$ cat config.mk
export PLATFORM = asap7
export DESIGN_NAME = w5300_bus_master
export DESIGN_NICKNAME = d
export VERILOG_FILES = /design/src/rtl/w5300_bus_master_pkg.sv /design/src/rtl/w5300_bus_master_int_sync.sv /design/src/rtl/w5300_bus_master.sv
export SDC_FILE = /design/constraint.sdc
export NUM_CORES = 1
export LEC_CHECK = 0
export ABC_AREA = 1
export BUFFER_PORTS_ARGS = -buffer_cell BUFx2_ASAP7_75t_R
export CORE_UTILIZATION = 40
export CORNER = WC
export CTS_CLUSTER_SIZE = 25
export DETAILED_ROUTE_END_ITERATION = 12
export PLACE_DENSITY = 0.7
export SLEW_MARGIN = 40
export SYNTH_ARGS = -nofsm -noshare
export SYNTH_HDL_FRONTEND = slang
export SYNTH_SLANG_ARGS = --single-unit
export TNS_END_PERCENT = 50
$ cat constraint.sdc
# times in ps, capacitances in fF
create_clock -name clk -period 1066 [get_ports clk]
set_input_delay 106.6 -clock clk [delete_from_list [all_inputs] [get_ports clk]]
set_output_delay 106.6 -clock clk [all_outputs]
set_load 3 [all_outputs]
$ cat src/rtl/w5300_bus_master_pkg.sv
// Shared op encodings, FSM state constants and default bus timing for the W5300 bus master.
package w5300_bus_master_pkg;

    localparam logic       OP_WR   = 1'b1;
    localparam logic       OP_RD   = 1'b0;
    localparam logic [9:0] IR_ADDR = 10'h002;

    localparam int RST_LOW_CYC_DEF  = 200;
    localparam int RST_WAIT_CYC_DEF = 1_000_000;
    localparam int SETUP_CYC_DEF    = 2;
    localparam int STROBE_CYC_DEF   = 5;
    localparam int HOLD_CYC_DEF     = 1;
    localparam int RECOVER_CYC_DEF  = 3;

    typedef logic [2:0] bus_state_t;
    localparam bus_state_t ST_RST_LOW  = 3'd0;
    localparam bus_state_t ST_RST_WAIT = 3'd1;
    localparam bus_state_t ST_IDLE     = 3'd2;
    localparam bus_state_t ST_SETUP    = 3'd3;
    localparam bus_state_t ST_STROBE   = 3'd4;
    localparam bus_state_t ST_RECOVER  = 3'd5;
    localparam bus_state_t ST_HOLD     = 3'd6;

    typedef struct packed {
        bus_state_t state;
        logic       int_pend;
    } bus_dbg_t;

    function automatic int max6(input int a, input int b, input int c,
                                input int d, input int e, input int f);
        int m;
        m = a;
        if (b > m) m = b;
        if (c > m) m = c;
        if (d > m) m = d;
        if (e > m) m = e;
        if (f > m) m = f;
        return m;
    endfunction

endpackage

$ cat src/rtl/w5300_bus_master_int_sync.sv
// Two-flop synchronizer for the W5300 interrupt pin plus a falling-edge detector.
module w5300_int_sync (
    input  logic clk,
    input  logic rst,
    input  logic int_n_i,
    output logic int_lvl_n_o,
    output logic int_fall_o
);

    logic [2:0] sync_q;
    logic [2:0] sync_d;

    always_comb begin
        sync_d = {sync_q[1:0], int_n_i};
    end

    // Idle level of the pin is high, so reset to "no interrupt".
    always_ff @(posedge clk or posedge rst) begin
        if (rst) begin
            sync_q <= 3'b111;
        end else begin
            sync_q <= sync_d;
        end
    end

    assign int_lvl_n_o = sync_q[1];
    assign int_fall_o  = sync_q[2] & ~sync_q[1];

endmodule

$ cat src/rtl/w5300_bus_master.sv
// W5300 direct-mode 16-bit bus master: chip reset sequencing plus timed single register accesses.
// Optional interrupt synchronizer and sticky flag enabled by W5300_INT_SYNC_EN.
module w5300_bus_master
    import w5300_bus_master_pkg::*;
#(
    parameter int RST_LOW_CYC  = RST_LOW_CYC_DEF,
    parameter int RST_WAIT_CYC = RST_WAIT_CYC_DEF,
    parameter int SETUP_CYC    = SETUP_CYC_DEF,
    parameter int STROBE_CYC   = STROBE_CYC_DEF,
    parameter int HOLD_CYC     = HOLD_CYC_DEF,
    parameter int RECOVER_CYC  = RECOVER_CYC_DEF
) (
    input  logic        clk,
    input  logic        rst,
    output logic        ready,
    input  logic        enable,
    input  logic [10:0] addr,
    input  logic [15:0] wr_data,
    output logic [15:0] rd_data,
    output logic        op_state,
    output logic        busy,
    output logic        w5300_rst_n,
    output logic [9:0]  w5300_addr,
    output logic [15:0] w5300_data_o,
    output logic        w5300_data_oe,
    input  logic [15:0] w5300_data_i,
    output logic        w5300_cs_n,
    output logic        w5300_wr_n,
    output logic        w5300_rd_n,
    input  logic        w5300_int_n,
    output logic        irq,
    output bus_dbg_t    dbg
);

    localparam int MAX_CYC = max6(RST_LOW_CYC, RST_WAIT_CYC, SETUP_CYC,
                                  STROBE_CYC, HOLD_CYC, RECOVER_CYC);
    localparam int CNT_W   = (MAX_CYC < 2) ? 1 : $clog2(MAX_CYC);

    localparam logic [CNT_W-1:0] RST_LOW_LD  = CNT_W'(RST_LOW_CYC - 1);
    localparam logic [CNT_W-1:0] RST_WAIT_LD = CNT_W'(RST_WAIT_CYC - 1);
    localparam logic [CNT_W-1:0] SETUP_LD    = CNT_W'(SETUP_CYC - 1);
    localparam logic [CNT_W-1:0] STROBE_LD   = CNT_W'(STROBE_CYC - 1);
    localparam logic [CNT_W-1:0] HOLD_LD     = CNT_W'(HOLD_CYC - 1);
    localparam logic [CNT_W-1:0] RECOVER_LD  = CNT_W'(RECOVER_CYC - 1);

    bus_state_t       state_q, state_d;
    logic [CNT_W-1:0] cnt_q, cnt_d;
    logic             ready_q, ready_d;
    logic             rst_n_q, rst_n_d;
    logic             op_q, op_d;
    logic [9:0]       bus_addr_q, bus_addr_d;
    logic [15:0]      data_o_q, data_o_d;
    logic             oe_q, oe_d;
    logic             cs_n_q, cs_n_d;
    logic             wr_n_q, wr_n_d;
    logic             rd_n_q, rd_n_d;
    logic             busy_q, busy_d;
    logic [15:0]      rd_data_q, rd_data_d;
    logic             op_state_q, op_state_d;
    logic             cnt_zero;
    logic             int_pend;

    // Handshake: enable is sampled only in Idle (which implies ready=1); addr/wr_data are
    // captured on that edge and ignored afterwards; op_state pulses exactly once per access.
    always_comb begin
        state_d    = state_q;
        cnt_d      = cnt_q;
        ready_d    = ready_q;
        rst_n_d    = rst_n_q;
        op_d       = op_q;
        bus_addr_d = bus_addr_q;
        data_o_d   = data_o_q;
        oe_d       = oe_q;
        cs_n_d     = cs_n_q;
        wr_n_d     = wr_n_q;
        rd_n_d     = rd_n_q;
        busy_d     = busy_q;
        rd_data_d  = rd_data_q;
        cnt_zero   = (cnt_q == '0);

        unique case (state_q)
            ST_RST_LOW: begin
                if (cnt_zero) begin
                    state_d = ST_RST_WAIT;
                    cnt_d   = RST_WAIT_LD;
                    rst_n_d = 1'b1;
                end else begin
                    cnt_d = cnt_q - 1'b1;
                end
            end
            ST_RST_WAIT: begin
                if (cnt_zero) begin
                    state_d = ST_IDLE;
                    ready_d = 1'b1;
                end else begin
                    cnt_d = cnt_q - 1'b1;
                end
            end
            ST_IDLE: begin
                if (enable) begin
                    state_d    = ST_SETUP;
                    cnt_d      = SETUP_LD;
                    op_d       = addr[10];
                    bus_addr_d = addr[9:0];
                    data_o_d   = wr_data;
                    cs_n_d     = 1'b0;
                    oe_d       = (addr[10] == OP_WR);
                    busy_d     = 1'b1;
                end
            end
            ST_SETUP: begin
                if (cnt_zero) begin
                    state_d = ST_STROBE;
                    cnt_d   = STROBE_LD;
                    wr_n_d  = (op_q != OP_WR);
                    rd_n_d  = (op_q == OP_WR);
                end else begin
                    cnt_d = cnt_q - 1'b1;
                end
            end
            ST_STROBE: begin
                if (cnt_zero) begin
                    state_d = ST_HOLD;
                    cnt_d   = HOLD_LD;
                    wr_n_d  = 1'b1;
                    rd_n_d  = 1'b1;
                    if (op_q == OP_RD) rd_data_d = w5300_data_i;
                end else begin
                    cnt_d = cnt_q - 1'b1;
                end
            end
            ST_HOLD: begin
                if (cnt_zero) begin
                    state_d = ST_RECOVER;
                    cnt_d   = RECOVER_LD;
                    cs_n_d  = 1'b1;
                    oe_d    = 1'b0;
                end else begin
                    cnt_d = cnt_q - 1'b1;
                end
            end
            ST_RECOVER: begin
                if (cnt_zero) begin
                    state_d = ST_IDLE;
                    busy_d  = 1'b0;
                end else begin
                    cnt_d = cnt_q - 1'b1;
                end
            end
            default: begin
                state_d = ST_RST_LOW;
                cnt_d   = RST_LOW_LD;
                ready_d = 1'b0;
                rst_n_d = 1'b0;
                oe_d    = 1'b0;
                cs_n_d  = 1'b1;
                wr_n_d  = 1'b1;
                rd_n_d  = 1'b1;
                busy_d  = 1'b0;
            end
        endcase

        // Registered so the pulse lands on the final Hold cycle.
        op_state_d = (state_d == ST_HOLD) && (cnt_d == '0);
    end

    always_ff @(posedge clk or posedge rst) begin
        if (rst) begin
            state_q    <= ST_RST_LOW;
            cnt_q      <= RST_LOW_LD;
            ready_q    <= 1'b0;
            rst_n_q    <= 1'b0;
            op_q       <= OP_RD;
            bus_addr_q <= '0;
            data_o_q   <= '0;
            oe_q       <= 1'b0;
            cs_n_q     <= 1'b1;
            wr_n_q     <= 1'b1;
            rd_n_q     <= 1'b1;
            busy_q     <= 1'b0;
            rd_data_q  <= '0;
            op_state_q <= 1'b0;
        end else begin
            state_q    <= state_d;
            cnt_q      <= cnt_d;
            ready_q    <= ready_d;
            rst_n_q    <= rst_n_d;
            op_q       <= op_d;
            bus_addr_q <= bus_addr_d;
            data_o_q   <= data_o_d;
            oe_q       <= oe_d;
            cs_n_q     <= cs_n_d;
            wr_n_q     <= wr_n_d;
            rd_n_q     <= rd_n_d;
            busy_q     <= busy_d;
            rd_data_q  <= rd_data_d;
            op_state_q <= op_state_d;
        end
    end

`ifdef W5300_INT_SYNC_EN
    logic int_lvl_n;
    logic int_fall;
    logic int_pend_q, int_pend_d;

    w5300_int_sync u_int_sync (
        .clk         (clk),
        .rst         (rst),
        .int_n_i     (w5300_int_n),
        .int_lvl_n_o (int_lvl_n),
        .int_fall_o  (int_fall)
    );

    // A new falling edge wins over a simultaneous IR read completion.
    always_comb begin
        int_pend_d = int_pend_q;
        if (op_state_q && (op_q == OP_RD) && (bus_addr_q == IR_ADDR)) int_pend_d = 1'b0;
        if (int_fall) int_pend_d = 1'b1;
    end

    always_ff @(posedge clk or posedge rst) begin
        if (rst) begin
            int_pend_q <= 1'b0;
        end else begin
            int_pend_q <= int_pend_d;
        end
    end

    assign int_pend = int_pend_q;
    assign irq      = ready_q & ~int_lvl_n;
`else
    logic int_unused;
    assign int_unused = w5300_int_n;
    assign int_pend   = 1'b0;
    assign irq        = 1'b0;
`endif

    assign ready         = ready_q;
    assign rd_data       = rd_data_q;
    assign op_state      = op_state_q;
    assign busy          = busy_q;
    assign w5300_rst_n   = rst_n_q;
    assign w5300_addr    = bus_addr_q;
    assign w5300_data_o  = data_o_q;
    assign w5300_data_oe = oe_q;
    assign w5300_cs_n    = cs_n_q;
    assign w5300_wr_n    = wr_n_q;
    assign w5300_rd_n    = rd_n_q;

    always_comb begin
        dbg.state    = state_q;
        dbg.int_pend = int_pend;
    end

endmodule

$ cat asap7_excerpts/config.mk
# Excerpt of asap7/config.mk
# A value set with ?= is a default, which the design's own settings replace.
export DONT_USE_CELLS          = *x1p*_ASAP7* *xp*_ASAP7*
export DONT_USE_CELLS          += SDF* ICG*
export IO_PLACER_H             ?= M4
export IO_PLACER_V             ?= M5
export PLACE_DENSITY ?= 0.60
export MIN_ROUTING_LAYER       ?= M2
export MIN_CLK_ROUTING_LAYER   ?= M4
export MAX_ROUTING_LAYER       ?= M7
$ cat asap7_excerpts/tech.lef
# Excerpt of asap7/lef/asap7_tech_1x_201209.lef
LAYER M1
  TYPE ROUTING ;
  DIRECTION VERTICAL ;
  PITCH 0.036 ;
  WIDTH 0.018 ;
END M1
LAYER M2
  TYPE ROUTING ;
  DIRECTION HORIZONTAL ;
  WIDTH 0.018 ;
  PITCH 0.045 0.036 ;
END M2
LAYER M3
  TYPE ROUTING ;
  DIRECTION VERTICAL ;
  PITCH 0.036 ;
  WIDTH 0.018 ;
END M3
LAYER M4
  TYPE ROUTING ;
  DIRECTION HORIZONTAL ;
  PITCH 0.048 ;
  WIDTH 0.024 ;
END M4
LAYER M5
  TYPE ROUTING ;
  DIRECTION VERTICAL ;
  PITCH 0.048 ;
  WIDTH 0.024 ;
END M5
LAYER M6
  TYPE ROUTING ;
  DIRECTION HORIZONTAL ;
  PITCH 0.064 ;
  WIDTH 0.032 ;
END M6
LAYER M7
  TYPE ROUTING ;
  DIRECTION VERTICAL ;
  PITCH 0.064 ;
  WIDTH 0.032 ;
  TYPE ROUTING ;
  DIRECTION VERTICAL ;
END M7
# Excerpt of asap7/lef/asap7sc7p5t_28_R_1x_220121a.lef
SITE asap7sc7p5t
  CLASS CORE ;
  SIZE 0.054 BY 0.270 ;
END asap7sc7p5t
$ cat asap7_excerpts/setRC.tcl
# Excerpt of asap7/setRC.tcl
# kohm/um and fF/um, for estimates until the routed wires are extracted.
set_layer_rc -layer M2 -resistance 4.62311E-02 -capacitance 1.84542E-01
set_layer_rc -layer M3 -resistance 3.63251E-02 -capacitance 1.53955E-01
set_layer_rc -layer M4 -resistance 2.03083E-02 -capacitance 1.89434E-01
set_layer_rc -layer M5 -resistance 1.93005E-02 -capacitance 1.71593E-01
set_layer_rc -layer M6 -resistance 1.18619E-02 -capacitance 1.76146E-01
set_layer_rc -layer M7 -resistance 1.25311E-02 -capacitance 1.47030E-01
set_wire_rc -signal -resistance 3.23151E-02 -capacitance 1.73323E-01
set_wire_rc -clock -resistance 5.13971E-02 -capacitance 1.44549E-01
$ cat asap7_excerpts/cells.lib
/* Parts of the Liberty data used for synthesis and timing (excerpt, values as in the source).
   Cells: for some kinds of gate, the type with the most total area after synthesis of the first
   run. It also covers part of the worst setup path after synthesis of the first run. Delay tables
   are given for some arcs of that path, cut to the rows and columns near its slews and loads. Where
   several tables fit an arc's edges, the slowest sets its delay; tables that set no delay on this
   path are left out. Further tables are examples, with their first few index points only. All files
   have the units and conditions of the first. Other cells, attributes and tables are omitted. */
/* asap7/lib/NLDM/asap7sc7p5t_AO_RVT_SS_nldm_211120.lib.gz */
library (asap7sc7p5t_AO_RVT_SS_nldm_211120) {
  delay_model : table_lookup;
  capacitive_load_unit (1,ff);
  leakage_power_unit : "1pW";
  time_unit : "1ps";
  voltage_unit : "1V";
  nom_temperature : 100;
  nom_voltage : 0.63;
  operating_conditions (PVT_0P63V_100C) {
    process : 1;
    temperature : 100;
    voltage : 0.63;
  }
  cell (AO21x1_ASAP7_75t_R) {
    area : 0.08748;
    leakage_power () {
      value : 1595.57;
    }
    pin (Y) {
      direction : output;
      function : "(A1 * A2) + (B)";
      max_capacitance : 46.08;
    }
    pin (A1) {
      direction : input;
      capacitance : 0.514506;
    }
    pin (A2) {
      direction : input;
      capacitance : 0.528252;
    }
    pin (B) {
      direction : input;
      capacitance : 0.529141;
    }
  }
}
/* asap7/lib/NLDM/asap7sc7p5t_INVBUF_RVT_SS_nldm_220122.lib.gz */
library (asap7sc7p5t_INVBUF_RVT_SS_nldm_211120) {
  cell (INVx1_ASAP7_75t_R) {
    area : 0.04374;
    leakage_power () {
      value : 707.158;
    }
    pin (Y) {
      direction : output;
      function : "!A";
      max_capacitance : 46.08;
    }
    pin (A) {
      direction : input;
      capacitance : 0.578766;
    }
  }
}
/* asap7/lib/NLDM/asap7sc7p5t_OA_RVT_SS_nldm_211120.lib.gz */
library (asap7sc7p5t_OA_RVT_SS_nldm_211120) {
  lu_table_template (delay_template_7x7_x1) {
    variable_1 : input_net_transition;
    variable_2 : total_output_net_capacitance;
  }
  cell (OAI21x1_ASAP7_75t_R) {
    area : 0.11664;
    pin (Y) {
      direction : output;
      function : "(!A1 * !A2) + (!B)";
      max_capacitance : 46.08;
      timing () {
        related_pin : "B";
        timing_sense : negative_unate;
        timing_type : combinational;
        when : "(!A1 * A2)";
        cell_fall (delay_template_7x7_x1) {
          index_1 ("20, 40");
          index_2 ("0.72, 1.44, 2.88");
          values ( \
            "16.2831, 19.6217, 26.0018", \
            "21.2404, 25.5968, 32.918" \
          );
        }
      }
    }
    pin (A1) {
      direction : input;
      capacitance : 1.02824;
    }
    pin (A2) {
      direction : input;
      capacitance : 0.874367;
    }
    pin (B) {
      direction : input;
      capacitance : 1.16756;
    }
  }
}
/* asap7/lib/NLDM/asap7sc7p5t_SEQ_RVT_SS_nldm_220123.lib */
library (asap7sc7p5t_SEQ_RVT_SS_nldm_220123) {
  lu_table_template (delay_template_7x7) {
    variable_1 : input_net_transition;
    variable_2 : total_output_net_capacitance;
  }
  power_lut_template (passive_power_template_7x1) {
    variable_1 : input_transition_time;
  }
  cell (DFFASRHQNx1_ASAP7_75t_R) {
    area : 0.37908;
    leakage_power () {
      value : 4004.39;
    }
    pin (QN) {
      direction : output;
      function : "IQN";
      max_capacitance : 46.08;
      timing () {
        related_pin : "CLK";
        timing_sense : non_unate;
        timing_type : rising_edge;
        cell_fall (delay_template_7x7) {
          index_1 ("5, 10");
          index_2 ("2.88, 5.76");
          values ( \
            "103.894, 124.444", \
            "105.75, 126.286" \
          );
        }
      }
    }
    pin (CLK) {
      direction : input;
      capacitance : 0.433982;
      internal_power () {
        when : "(!D * !RESETN * !SETN * !QN)";
        rise_power (passive_power_template_7x1) {
          index_1 ("5, 10, 20");
          values ( \
            "0.212268, 0.210696, 0.208206" \
          );
        }
      }
    }
    pin (D) {
      direction : input;
      capacitance : 0.527811;
    }
    pin (RESETN) {
      direction : input;
      capacitance : 0.704025;
    }
    pin (SETN) {
      direction : input;
      capacitance : 1.02641;
    }
    ff (IQN,IQNN) {
      clear : "!SETN";
      clocked_on : "CLK";
      next_state : "!D";
      preset : "!RESETN";
    }
  }
}
/* asap7/lib/NLDM/asap7sc7p5t_SIMPLE_RVT_SS_nldm_211120.lib.gz */
library (asap7sc7p5t_SIMPLE_RVT_SS_nldm_211120) {
  lu_table_template (delay_template_7x7_x1) {
    variable_1 : input_net_transition;
    variable_2 : total_output_net_capacitance;
  }
  cell (NAND2x1_ASAP7_75t_R) {
    area : 0.08748;
    pin (Y) {
      direction : output;
      function : "(!A) + (!B)";
      max_capacitance : 46.08;
      timing () {
        related_pin : "B";
        timing_sense : negative_unate;
        timing_type : combinational;
        cell_rise (delay_template_7x7_x1) {
          index_1 ("40, 80");
          index_2 ("0.72, 1.44, 2.88");
          values ( \
            "23.1055, 29.3877, 39.2225", \
            "30.7731, 39.3122, 52.6255" \
          );
        }
      }
    }
    pin (A) {
      direction : input;
      capacitance : 0.924899;
    }
    pin (B) {
      direction : input;
      capacitance : 0.924444;
    }
  }
  cell (NAND2x2_ASAP7_75t_R) {
    area : 0.1458;
    pin (Y) {
      direction : output;
      function : "(!A) + (!B)";
      max_capacitance : 92.16;
      timing () {
        related_pin : "A";
        timing_sense : negative_unate;
        timing_type : combinational;
        cell_rise (delay_template_7x7_x1) {
          index_1 ("20, 40, 80");
          index_2 ("1.44, 2.88, 5.76, 11.52");
          values ( \
            "20.1572, 24.9434, 34.3372, 53.0471", \
            "26.9107, 32.4294, 42.0363, 60.6491", \
            "36.1558, 43.7543, 56.1302, 75.4847" \
          );
        }
      }
      timing () {
        related_pin : "B";
        timing_sense : negative_unate;
        timing_type : combinational;
        cell_rise (delay_template_7x7_x1) {
          index_1 ("20, 40");
          index_2 ("2.88, 5.76");
          values ( \
            "22.496, 32.0957", \
            "29.5775, 39.4848" \
          );
        }
      }
    }
    pin (A) {
      direction : input;
      capacitance : 1.79122;
    }
    pin (B) {
      direction : input;
      capacitance : 1.91095;
    }
  }
  cell (NOR2x1_ASAP7_75t_R) {
    area : 0.08748;
    leakage_power () {
      value : 1352.53;
    }
    pin (Y) {
      direction : output;
      function : "(!A * !B)";
      max_capacitance : 46.08;
    }
    pin (A) {
      direction : input;
      capacitance : 0.940205;
    }
    pin (B) {
      direction : input;
      capacitance : 0.955654;
    }
  }
  cell (NOR2x2_ASAP7_75t_R) {
    area : 0.1458;
    pin (Y) {
      direction : output;
      function : "(!A * !B)";
      max_capacitance : 92.16;
      timing () {
        related_pin : "A";
        timing_sense : negative_unate;
        timing_type : combinational;
        cell_fall (delay_template_7x7_x1) {
          index_1 ("20, 40, 80");
          index_2 ("5.76, 11.52");
          values ( \
            "28.1682, 42.2903", \
            "35.8655, 49.7861", \
            "49.063, 65.4783" \
          );
        }
      }
    }
    pin (A) {
      direction : input;
      capacitance : 1.81013;
    }
    pin (B) {
      direction : input;
      capacitance : 1.92722;
    }
  }
}
==> Use of the excerpt's cells after synthesis of the first run <==
{ "synth_cell_usage": {"columns": ["cell", "n", "total_area_um2"], "rows": [
  ["DFFASRHQNx1", 74, 28.052],
  ["NOR2x1", 75, 6.561],
  ["AO21x1", 55, 4.811],
  ["INVx1", 86, 3.762],
  ["NAND2x1", 38, 3.324],
  ["OAI21x1", 16, 1.866],
  ["NAND2x2", 5, 0.729],
  ["NOR2x2", 4, 0.583],
  ["other types (24)", 100, 10.993],
  ["all cells", 453, 60.682]
]} }

==> Slew, load and delay along the worst setup path after synthesis of the first run <==
OpenSTA, ideal clock, no wires.
{ "synth_path_start": {"path_type": "register -> register", "launch_clk_at_ps": 0.0} }
{ "synth_arcs": {"columns": ["cell", "arc", "edge_in_out", "input_slew_ps", "load_fF", "arc_delay_ps"], "rows": [
  ["DFFASRHQNx1", "CLK to QN", "rise to fall", 0.0, 4.17, 111.2],
  ["NAND2x2", "A to Y", "fall to rise", 72.2, 3.71, 45.0],
  ["NOR2x2", "A to Y", "rise to fall", 50.9, 7.83, 44.7],
  ["NAND2x2", "A to Y", "fall to rise", 52.7, 6.95, 50.4],
  ["NOR2x2", "B to Y", "rise to fall", 66.0, 4.22, 36.8],
  ["NAND2x2", "B to Y", "fall to rise", 40.0, 5.70, 39.3],
  ["OAI21x1", "A2 to Y", "rise to fall", 53.8, 5.72, 45.9],
  ["NAND2x1", "B to Y", "fall to rise", 63.8, 1.17, 32.4],
  ["OAI21x1", "B to Y", "rise to fall", 36.6, 1.48, 24.7],
  ["NOR2x1", "B to Y", "fall to rise", 27.0, 0.92, 19.4],
  ["NAND2x1", "A to Y", "rise to fall", 24.5, 0.95, 16.7],
  ["NOR2x1", "B to Y", "fall to rise", 16.9, 0.92, 16.9],
  ["NAND2x1", "B to Y", "rise to fall", 21.8, 0.95, 15.2],
  ["NOR2x1", "B to Y", "fall to rise", 16.5, 0.53, 14.2]
]} }
{ "synth_path_end": {"arrival_time_ps": 512.8, "t_required_ps": 1031.0, "slack_ps": 518.2} }

==> metrics.txt, run 1 <==
# TYPE chip_impl_metric gauge
chip_impl_metric{name="final_core_util",unit=""} 0.5054
chip_impl_info{name="mostFrequentLayoutCells",value="BUFx2, INVx1, NOR2x1, DFFASRHQNx1, TIEHIx1"} 1
chip_impl_metric{name="use_m3",unit=""} 0.1392
chip_impl_metric{name="timing.final.max_slew_violations",unit=""} 0
chip_impl_metric{name="critical_path.n_buffers_inverters",unit=""} 1
chip_impl_metric{name="synth_sequential_area_ratio",unit=""} 0.4623
chip_impl_metric{name="hold_violations",unit=""} 0
chip_impl_metric{name="design.die.area",unit="µm²"} 204.9
chip_impl_info{name="cts_tree",value="built"} 1
chip_impl_info{name="grt_busiest_layer",value="M2"} 1
chip_impl_metric{name="die-width",unit="µm"} 14.32
chip_impl_metric{name="detailedPlacementHpwl",unit="µm"} 907
chip_impl_metric{name="synth-xor-area-share",unit=""} 0.03436
chip_impl_metric{name="timing_worst_slew_pin_value",unit="ps"} 175.5
chip_impl_info{name="crit_path_cell_trace",value="NAND2x2, NOR2x2, NAND2x2, NOR2x2, NAND2x2, OAI21x1, INVx2, OAI21x1, NOR2x1, NAND2x1, NOR2x1, NAND2x1, NOR2x1"} 1
chip_impl_metric{name="synth_simple_gate_area_frac",unit=""} 0.2463
chip_impl_info{name="layout.cells.most_common",value="BUFx2"} 1
chip_impl_metric{name="path_clk_slew",unit="ps"} 37
chip_impl_info{name="cp-start-kind",value="register"} 1
chip_impl_metric{name="dieHeight",unit="µm"} 14.32
chip_impl_metric{name="drt_pass1_iterations",unit=""} 3
chip_impl_metric{name="grt.overflow.total",unit=""} 0
chip_impl_info{name="worstSetupPathType",value="reg2reg"} 1
chip_impl_metric{name="global_routing_m2_resource_utilization",unit=""} 0.1579
chip_impl_metric{name="setup_fix_bufs_post_cts",unit=""} 0
chip_impl_metric{name="hold_buffers",unit=""} 0
chip_impl_info{name="root_buffer",value="BUFx4"} 1
chip_impl_metric{name="synth.cell_area",unit="µm²"} 60.68
chip_impl_metric{name="grt_usage",unit=""} 0.07192
chip_impl_metric{name="synth_async_sr_flop_share",unit=""} 1.000
chip_impl_metric{name="drt-initial-drc-count",unit=""} 116
chip_impl_metric{name="yosysWarnings",unit=""} 1
chip_impl_metric{name="number_of_global_route_vias_before_repair",unit=""} 4122
chip_impl_info{name="worst_setup_path_end_kind",value="register"} 1
chip_impl_metric{name="buffer_ports.inserted",unit=""} 98
chip_impl_info{name="hold_path.class",value="in2reg"} 1
chip_impl_metric{name="rr_worst_depth",unit=""} 13
chip_impl_info{name="cp_top_family",value="simple AND/OR/NAND/NOR gates"} 1
chip_impl_metric{name="synth_compound_gate_area_share",unit=""} 0.1677
chip_impl_metric{name="number_of_vias_per_cell_after_detailed_routing",unit=""} 5.876
chip_impl_info{name="synth_comb_area_leader",value="simple AND/OR/NAND/NOR gates"} 1
chip_impl_metric{name="timing.final.crit_share",unit=""} 0.5788
chip_impl_metric{name="floorplan.initialDensity",unit=""} 0.4074
chip_impl_metric{name="slowest_delay",unit="ps"} 126
chip_impl_metric{name="min_period",unit="ps"} 617.0
chip_impl_info{name="regToRegEndpoint",value="op_state$_DFF_PP0_"} 1
chip_impl_metric{name="critPathArrivalTime",unit="ps"} 682
chip_impl_metric{name="relSlewSlack",unit=""} 0.4517
chip_impl_metric{name="drt-total-wl",unit="µm"} 1166
chip_impl_metric{name="core_region_area",unit="µm²"} 148.9
chip_impl_info{name="cp_slowest_cell",value="DFFASRHQNx1"} 1
chip_impl_metric{name="min_path_cells",unit=""} 2
chip_impl_metric{name="final_antenna_net_count",unit=""} 0
chip_impl_metric{name="grt_start_max_net_pins",unit=""} 59
chip_impl_metric{name="ioPinCount",unit=""} 102
chip_impl_metric{name="setup_viol",unit=""} 0
chip_impl_metric{name="required",unit="ps"} 1131
chip_impl_metric{name="wl_m2",unit="µm"} 451
chip_impl_metric{name="fin_tns_setup",unit="ps"} 0
chip_impl_metric{name="timing.fmax",unit="GHz"} 1.621
chip_impl_metric{name="layout.nets",unit=""} 676
chip_impl_metric{name="tritoncts_num_sinks",unit=""} 74
chip_impl_metric{name="final_layout_size_suffix_gt1_frac",unit=""} 0.2634
chip_impl_metric{name="cts_htree_levels",unit=""} 3
chip_impl_metric{name="yosysUniqueCellTypes",unit=""} 32
chip_impl_info{name="outcome",value="finished, final reports clean"} 1
chip_impl_info{name="timing.rr.start",value="cnt_q[0]$_DFF_PP1_"} 1
chip_impl_info{name="ys.flop_type",value="DFFASRHQNx1"} 1
chip_impl_metric{name="p_leak",unit="nW"} 812.2
chip_impl_info{name="worstHoldStart",value="wr_data[14]"} 1
chip_impl_metric{name="clk-insertion-delay-late",unit="ps"} 94
chip_impl_metric{name="globalRoutem4Util",unit=""} 0.02161
chip_impl_metric{name="timing.reg2reg.setup_slack",unit="ps"} 449
chip_impl_metric{name="drv.max_cap_violation_count",unit=""} 0
chip_impl_metric{name="placementRows",unit=""} 45
chip_impl_metric{name="grt_first_pass_wirelength",unit="µm"} 1926
chip_impl_metric{name="global_placer_s_final_weighted_congestion",unit=""} 0.5533
chip_impl_metric{name="synth_fa_ha_area_frac",unit=""} 0
chip_impl_metric{name="vdd.ir_drop.worst",unit="mV"} 0.5612
chip_impl_metric{name="post_synth.cell_area_avg",unit="µm²"} 0.1340
chip_impl_metric{name="m3WireLength",unit="µm"} 558
chip_impl_metric{name="route.vias.total",unit=""} 4254
chip_impl_metric{name="crit_path_max_fanout",unit=""} 9
chip_impl_metric{name="post_cts_resize_count",unit=""} 0
chip_impl_info{name="grt_setup_unrepaired",value="false"} 1
chip_impl_metric{name="clock_tree.buffer_depth",unit=""} 2
chip_impl_metric{name="skew",unit="ps"} 6.569
chip_impl_metric{name="diodes",unit=""} 0
chip_impl_metric{name="post_synth_inst_count",unit=""} 453
chip_impl_info{name="hold_path_end",value="w5300_data_o[14]$_DFFE_PP0P_"} 1
chip_impl_metric{name="postSynthRegisterBits",unit=""} 74
chip_impl_metric{name="cts_inserted_buffers",unit=""} 9
chip_impl_metric{name="power_density_over_the_cells",unit="nW/µm²"} 1382
chip_impl_metric{name="layout_overhead_on_the_synthesized_area",unit="%"} 24.05
chip_impl_metric{name="drt-wirelength-per-cell",unit="µm"} 1.610
chip_impl_metric{name="route.m4.wl",unit="µm"} 81
chip_impl_metric{name="route.detailed.drc",unit=""} 0
==> layout make-up <==
type / count / area [µm²]
Clock buffer: 11 / 1.196
Clock inverter: 5 / 0.4520
Fill cell: 800 / 73.66
Inverter: 93 / 4.287
Multi-Input combinational cell: 270 / 27.21
Sequential cell: 74 / 28.05
Tap cell: 90 / 2.624
Tie cell: 76 / 3.324
Timing Repair Buffer: 105 / 8.136
==> metrics by stage <==
step	total power, W	worst slack (ps)	std cells	instance area [µm²]	hold WS [ps]
after global placement	0.00006380	456.9	703	72.78	85.10
after global routing	0.0001080	415.8	724	75.28	29.59
after floorplan	0.00005921	487.7	527	63.92	80.91
final	0.0001040	449.0	724	75.28	38.07
after CTS	0.0001049	446.6	722	74.74	34.68
after detailed placement	0.00006391	453.1	706	73.09	86.28
==> state kept, by name (all words and copies together) (netlist names), 3 cells and up <==
signal        cells
rd_data          16
w5300_data_o     16
w5300_addr       10
state_q           3
cnt_q            20
==> synthesized netlist by cell type (3+ instances only) <==
master       instances  share of area
AND3x1              10          0.014
BUFx2               11          0.013
AO21x1              55          0.079
NOR3x1               5          0.013
NOR2x2               4         0.0096
INVx2                4         0.0038
XNOR2x2              3         0.0079
AOI21x1             19          0.037
NAND2x2              5          0.012
OR3x1                3         0.0043
OA21x2               4         0.0067
XOR2x2              10          0.026
NAND2x1             38          0.055
INVx1               86          0.062
AND2x2              10          0.014
NOR2x1              75           0.11
OAI21x1             16          0.031
DFFASRHQNx1         74           0.46
NAND3x1              4          0.011
==> report_power, final <==
part	total, W	internal (W)	leakage, nW	switching (W)
Sequential	0.0000499	0.0000485	180	0.00000118
Clock	0.0000414	0.0000177	27.5	0.0000237
Combinational	0.0000127	0.00000513	605	0.00000694
Total	0.000104	0.0000713	812	0.0000319
==> worst max path at each step <==
| stage | startpoint | end | slack (ps) | cells past startpoint |
|---|---|---|---|---|
| final | cnt_q[0]$_DFF_PP1_ | op_state$_DFF_PP0_ | 449 | 13 |
| after global routing | cnt_q[0]$_DFF_PP1_ | op_state$_DFF_PP0_ | 416 | 13 |
| after CTS | cnt_q[0]$_DFF_PP1_ | op_state$_DFF_PP0_ | 447 | 13 |
| after detailed placement | cnt_q[0]$_DFF_PP1_ | op_state$_DFF_PP0_ | 453 | 13 |
| after global placement | cnt_q[0]$_DFF_PP1_ | op_state$_DFF_PP0_ | 457 | 13 |
| after floorplan | rst | cnt_q[0]$_DFF_PP1_ | 488 | 1 |
==> metal layers <==
metal  up-vias  part of all wire
M7           -                 0
M4          73             0.069
M3         190              0.48
M5           0             0.063
M2        2329              0.39
M1        1662                 -
M6           0                 0
==> worst register-to-register path: stages, from the launching register on <==
cell and delay (ps):
DFFASRHQNx1 126, NAND2x2 49, NOR2x2 49, NAND2x2 59, NOR2x2 42, NAND2x2 45, OAI21x1 57, INVx2 39
OAI21x1 25, NOR2x1 23, NAND2x1 18, NOR2x1 21, NAND2x1 17, NOR2x1 19
==> cell families after synthesis <==
logic type	Yosys count
and+or+nand+nor	157
DFF	74
xor gates and xnor gates	13
AOI/OAI and AO/OA	100
buffers and inverters	107
other	2
Note: power is estimated with default switching activity, not from simulation.
==> run 2: changes to the inputs <==
--- a/config.mk
+++ b/config.mk
@@ -11,7 +11,7 @@
 export CORNER = WC
 export CTS_CLUSTER_SIZE = 25
 export DETAILED_ROUTE_END_ITERATION = 12
-export PLACE_DENSITY = 0.7
+export PLACE_DENSITY = 0.72
 export SLEW_MARGIN = 40
 export SYNTH_ARGS = -nofsm -noshare
 export SYNTH_HDL_FRONTEND = slang
==> constraint.sdc (replaced) <==
# times in ps, capacitances in fF
create_clock -name clk -period 508 [get_ports clk]
set_input_delay 50.8 -clock clk [delete_from_list [all_inputs] [get_ports clk]]
set_output_delay 50.8 -clock clk [all_outputs]
set_load 3 [all_outputs]
==> run 2 against run 1 <==
Net effect:
- die area unchanged
- critical path depth unchanged
- sequential power is 110% higher
- combinational power up 140%
- power is 130% higher
- routed wire length grew 6.2%
- register-to-register slack worse by 440 ps
- clock power is 150% higher
- final area increased by 10%
- hold slack lost 31 ps
- clock skew about the same
- via count up 9.5%
==> metrics.txt, run 2 (synthesis results as in run 1) <==
# TYPE chip_impl_metric gauge
chip_impl_info{name="outcome",value="finished, final reports clean"} 1
chip_impl_metric{name="global_placer_s_final_weighted_congestion",unit=""} 0.5617
chip_impl_metric{name="detailed_place.area",unit="µm²"} 76.85
chip_impl_info{name="grt_setup_unrepaired",value="true"} 1
chip_impl_metric{name="path_clk_slew",unit="ps"} 37
chip_impl_metric{name="drt-wirelength-per-cell",unit="µm"} 1.502
chip_impl_metric{name="cts_inserted_buffers",unit=""} 9
chip_impl_metric{name="detailedPlacementHpwl",unit="µm"} 945
chip_impl_metric{name="skew",unit="ps"} 6.578
chip_impl_metric{name="route.vias.total",unit=""} 4658
chip_impl_metric{name="ioPinCount",unit=""} 102
chip_impl_metric{name="dieHeight",unit="µm"} 14.32
chip_impl_metric{name="finalHoldWorstSlack",unit="ps"} 6.603
chip_impl_metric{name="timing_worst_slew_pin_value",unit="ps"} 172.2
chip_impl_metric{name="stdcell_area",unit="µm²"} 82.89
chip_impl_metric{name="setup_ws",unit="ps"} 4.887
chip_impl_metric{name="preCtsSetupSlack",unit="ps"} -5.198
chip_impl_metric{name="final_layout_size_suffix_gt1_frac",unit=""} 0.3651
chip_impl_info{name="worst_setup_path_startpoint",value="state_q[2]$_DFF_PP0_"} 1
chip_impl_metric{name="fin_tns_setup",unit="ps"} 0
chip_impl_info{name="reg_with_most_ffs",value="cnt_q"} 1
chip_impl_metric{name="placementRows",unit=""} 45
chip_impl_metric{name="grt_first_pass_wirelength",unit="µm"} 2069
chip_impl_metric{name="min_period",unit="ps"} 503.1
chip_impl_metric{name="timing.fmax",unit="GHz"} 1.988
chip_impl_metric{name="drt_pass1_iterations",unit=""} 2
chip_impl_info{name="worstHoldStart",value="addr[0]"} 1
chip_impl_metric{name="cts_htree_levels",unit=""} 3
chip_impl_metric{name="clock_tree.buffer_depth",unit=""} 2
chip_impl_info{name="cp-start-kind",value="register"} 1
chip_impl_metric{name="max_reg_flops",unit=""} 20
chip_impl_metric{name="final_antenna_net_count",unit=""} 0
chip_impl_metric{name="relSlewSlack",unit=""} 0.4618
chip_impl_metric{name="timing.reg2reg.setup_slack",unit="ps"} 5
chip_impl_metric{name="power_density_over_the_cells",unit="nW/µm²"} 2874
chip_impl_metric{name="hold_violations",unit=""} 0
chip_impl_metric{name="drv.max_cap_violation_count",unit=""} 0
chip_impl_metric{name="vdd.ir_drop.worst",unit="mV"} 1.437
chip_impl_info{name="root_buffer",value="BUFx4"} 1
chip_impl_metric{name="diodes",unit=""} 0
chip_impl_info{name="layout.cells.most_common",value="BUFx2"} 1
chip_impl_info{name="worstSetupPathType",value="reg2reg"} 1
chip_impl_metric{name="route.detailed.drc",unit=""} 0
chip_impl_metric{name="grt_start_max_net_pins",unit=""} 58
chip_impl_metric{name="number_of_vias_per_cell_after_detailed_routing",unit=""} 5.653
chip_impl_metric{name="fillers",unit=""} 772
chip_impl_metric{name="number_of_global_route_vias_before_repair",unit=""} 4510
chip_impl_metric{name="die-width",unit="µm"} 14.32
chip_impl_metric{name="tritoncts_num_sinks",unit=""} 74
chip_impl_info{name="cts_tree",value="built"} 1
chip_impl_metric{name="drt-total-wl",unit="µm"} 1238
chip_impl_metric{name="drt-initial-drc-count",unit=""} 61
chip_impl_metric{name="rr_worst_depth",unit=""} 13
chip_impl_metric{name="timing.final.max_slew_violations",unit=""} 0
chip_impl_metric{name="p_leak",unit="nW"} 960.9
chip_impl_info{name="worstSetupEndpoint",value="op_state$_DFF_PP0_"} 1
chip_impl_metric{name="crit_path_max_fanout",unit=""} 6
chip_impl_info{name="worst_setup_path_end_kind",value="register"} 1
chip_impl_metric{name="critPathArrivalTime",unit="ps"} 591
chip_impl_metric{name="grt_usage",unit=""} 0.07667
chip_impl_metric{name="layout.nets",unit=""} 776
chip_impl_metric{name="buffer_ports.inserted",unit=""} 98
chip_impl_info{name="timing.rr.start",value="state_q[2]$_DFF_PP0_"} 1
chip_impl_metric{name="grt.overflow.total",unit=""} 0
chip_impl_info{name="hold_path.class",value="in2reg"} 1
chip_impl_metric{name="setup_viol",unit=""} 0
chip_impl_metric{name="clk-insertion-delay-late",unit="ps"} 94
chip_impl_info{name="mostFrequentLayoutCells",value="BUFx2, INVx1, NOR2x1, DFFASRHQNx1, TIEHIx1"} 1
chip_impl_metric{name="required",unit="ps"} 596
chip_impl_metric{name="layout_overhead_on_the_synthesized_area",unit="%"} 36.59
chip_impl_metric{name="core_region_area",unit="µm²"} 148.9
chip_impl_metric{name="timing.final.crit_share",unit=""} 0.9904
chip_impl_metric{name="floorplan.initialDensity",unit=""} 0.4074
chip_impl_metric{name="design.die.area",unit="µm²"} 204.9
chip_impl_info{name="regToRegEndpoint",value="op_state$_DFF_PP0_"} 1
==> run 2: cell count changes in the layout (fill, tap and decap cells not counted) <==
| cell | delta |
|---|---|
| BUFx10 | +3 |
| BUFx12f | -2 |
| BUFx2 | +100 |
| BUFx3 | -3 |
| BUFx4f | -1 |
| BUFx5 | +1 |
| BUFx6f | +4 |
| INVx3 | -1 |
| INVx4 | -2 |
| INVx5 | +1 |
| NOR2x1 | -1 |
| NOR2x2 | +1 |
==> run 2: repair_timing <==
action                                 in CTS  in global routing
resized for setup                           0                  1
endpoints found under the hold margin      80                  2
pin swaps                                   3                  9
setup buffers                               2                  5
hold buffers                               44                  1
setup endpoints to repair                   9                 15
==> run 2: per-layer routing <==
metal | routed length, µm | share of wire | global-route usage | vias up
M2 | 472 | 0.38 | 0.1717 | 2481
M3 | 594 | 0.48 | 0.1488 | 245
M7 | 0 | 0 | 0 | -
M1 | - | - | - | 1862
M4 | 99 | 0.080 | 0.01816 | 70
M5 | 72 | 0.058 | 0.03786 | 0
M6 | 0 | 0 | 0 | 0
==> run 2: where the power goes <==
group	internal [W]	leakage [nW]	switching (W)
registers	0.000102	180	0.00000251
clock network	0.0000536	37.1	0.0000491
logic	0.0000142	744	0.0000159
==> run 2: area by class of cell <==
type	instances	area (µm²)	share of cell area
clock buffer	13	1.735	0.02093
clock inverter	3	0.3062	0.003694
inverter	93	4.287	0.05172
multi-input combinational	270	27.26	0.3289
sequential	74	28.05	0.3384
tap	90	2.624	0.03166
tie	76	3.324	0.04011
timing repair buffer	205	15.29	0.1845
==> run 2: worst min path at each step <==
stage | end | slack [ps] | cells past startpoint
final | w5300_addr[0]$_DFFE_PP0P_ | 7 | 3
after global placement | w5300_rd_n$_DFFE_PP1P_ | 84 | 1
after detailed placement | w5300_rd_n$_DFFE_PP1P_ | 85 | 1
after global routing | w5300_addr[0]$_DFFE_PP0P_ | 0.05 | 3
after floorplan | w5300_addr[3]$_DFFE_PP0P_ | 61 | 1
after CTS | cnt_q[18]$_DFF_PP0_ | 0.4 | 3
==> run 2: worst max-delay path, stage by stage, from the launching register on <==
cell,delay [ps]
DFFASRHQNx1,119
INVx4,20
NAND2x1,35
NOR2x2,27
INVx3,21
NAND2x1,22
AOI21x1,62
INVx2,38
OAI21x1,26
NOR2x1,28
NAND2x1,24
NOR2x1,22
NAND3x1,26
NOR2x1,23
==> run 2: metrics by stage <==
| step | total power, W | instances | utilization |
|---|---|---|---|
| 2_1_floorplan | 0.0001235 | 527 | - |
| 3_3_place_gp | 0.0001332 | 756 | 0.5159 |
| 3_5_place_dp | 0.0001335 | 756 | 0.5160 |
| 4_1_cts | 0.0002403 | 818 | 0.5532 |
| 5_1_grt | 0.0002467 | 824 | 0.5565 |
| 6_report | 0.0002382 | 824 | 0.5565 |
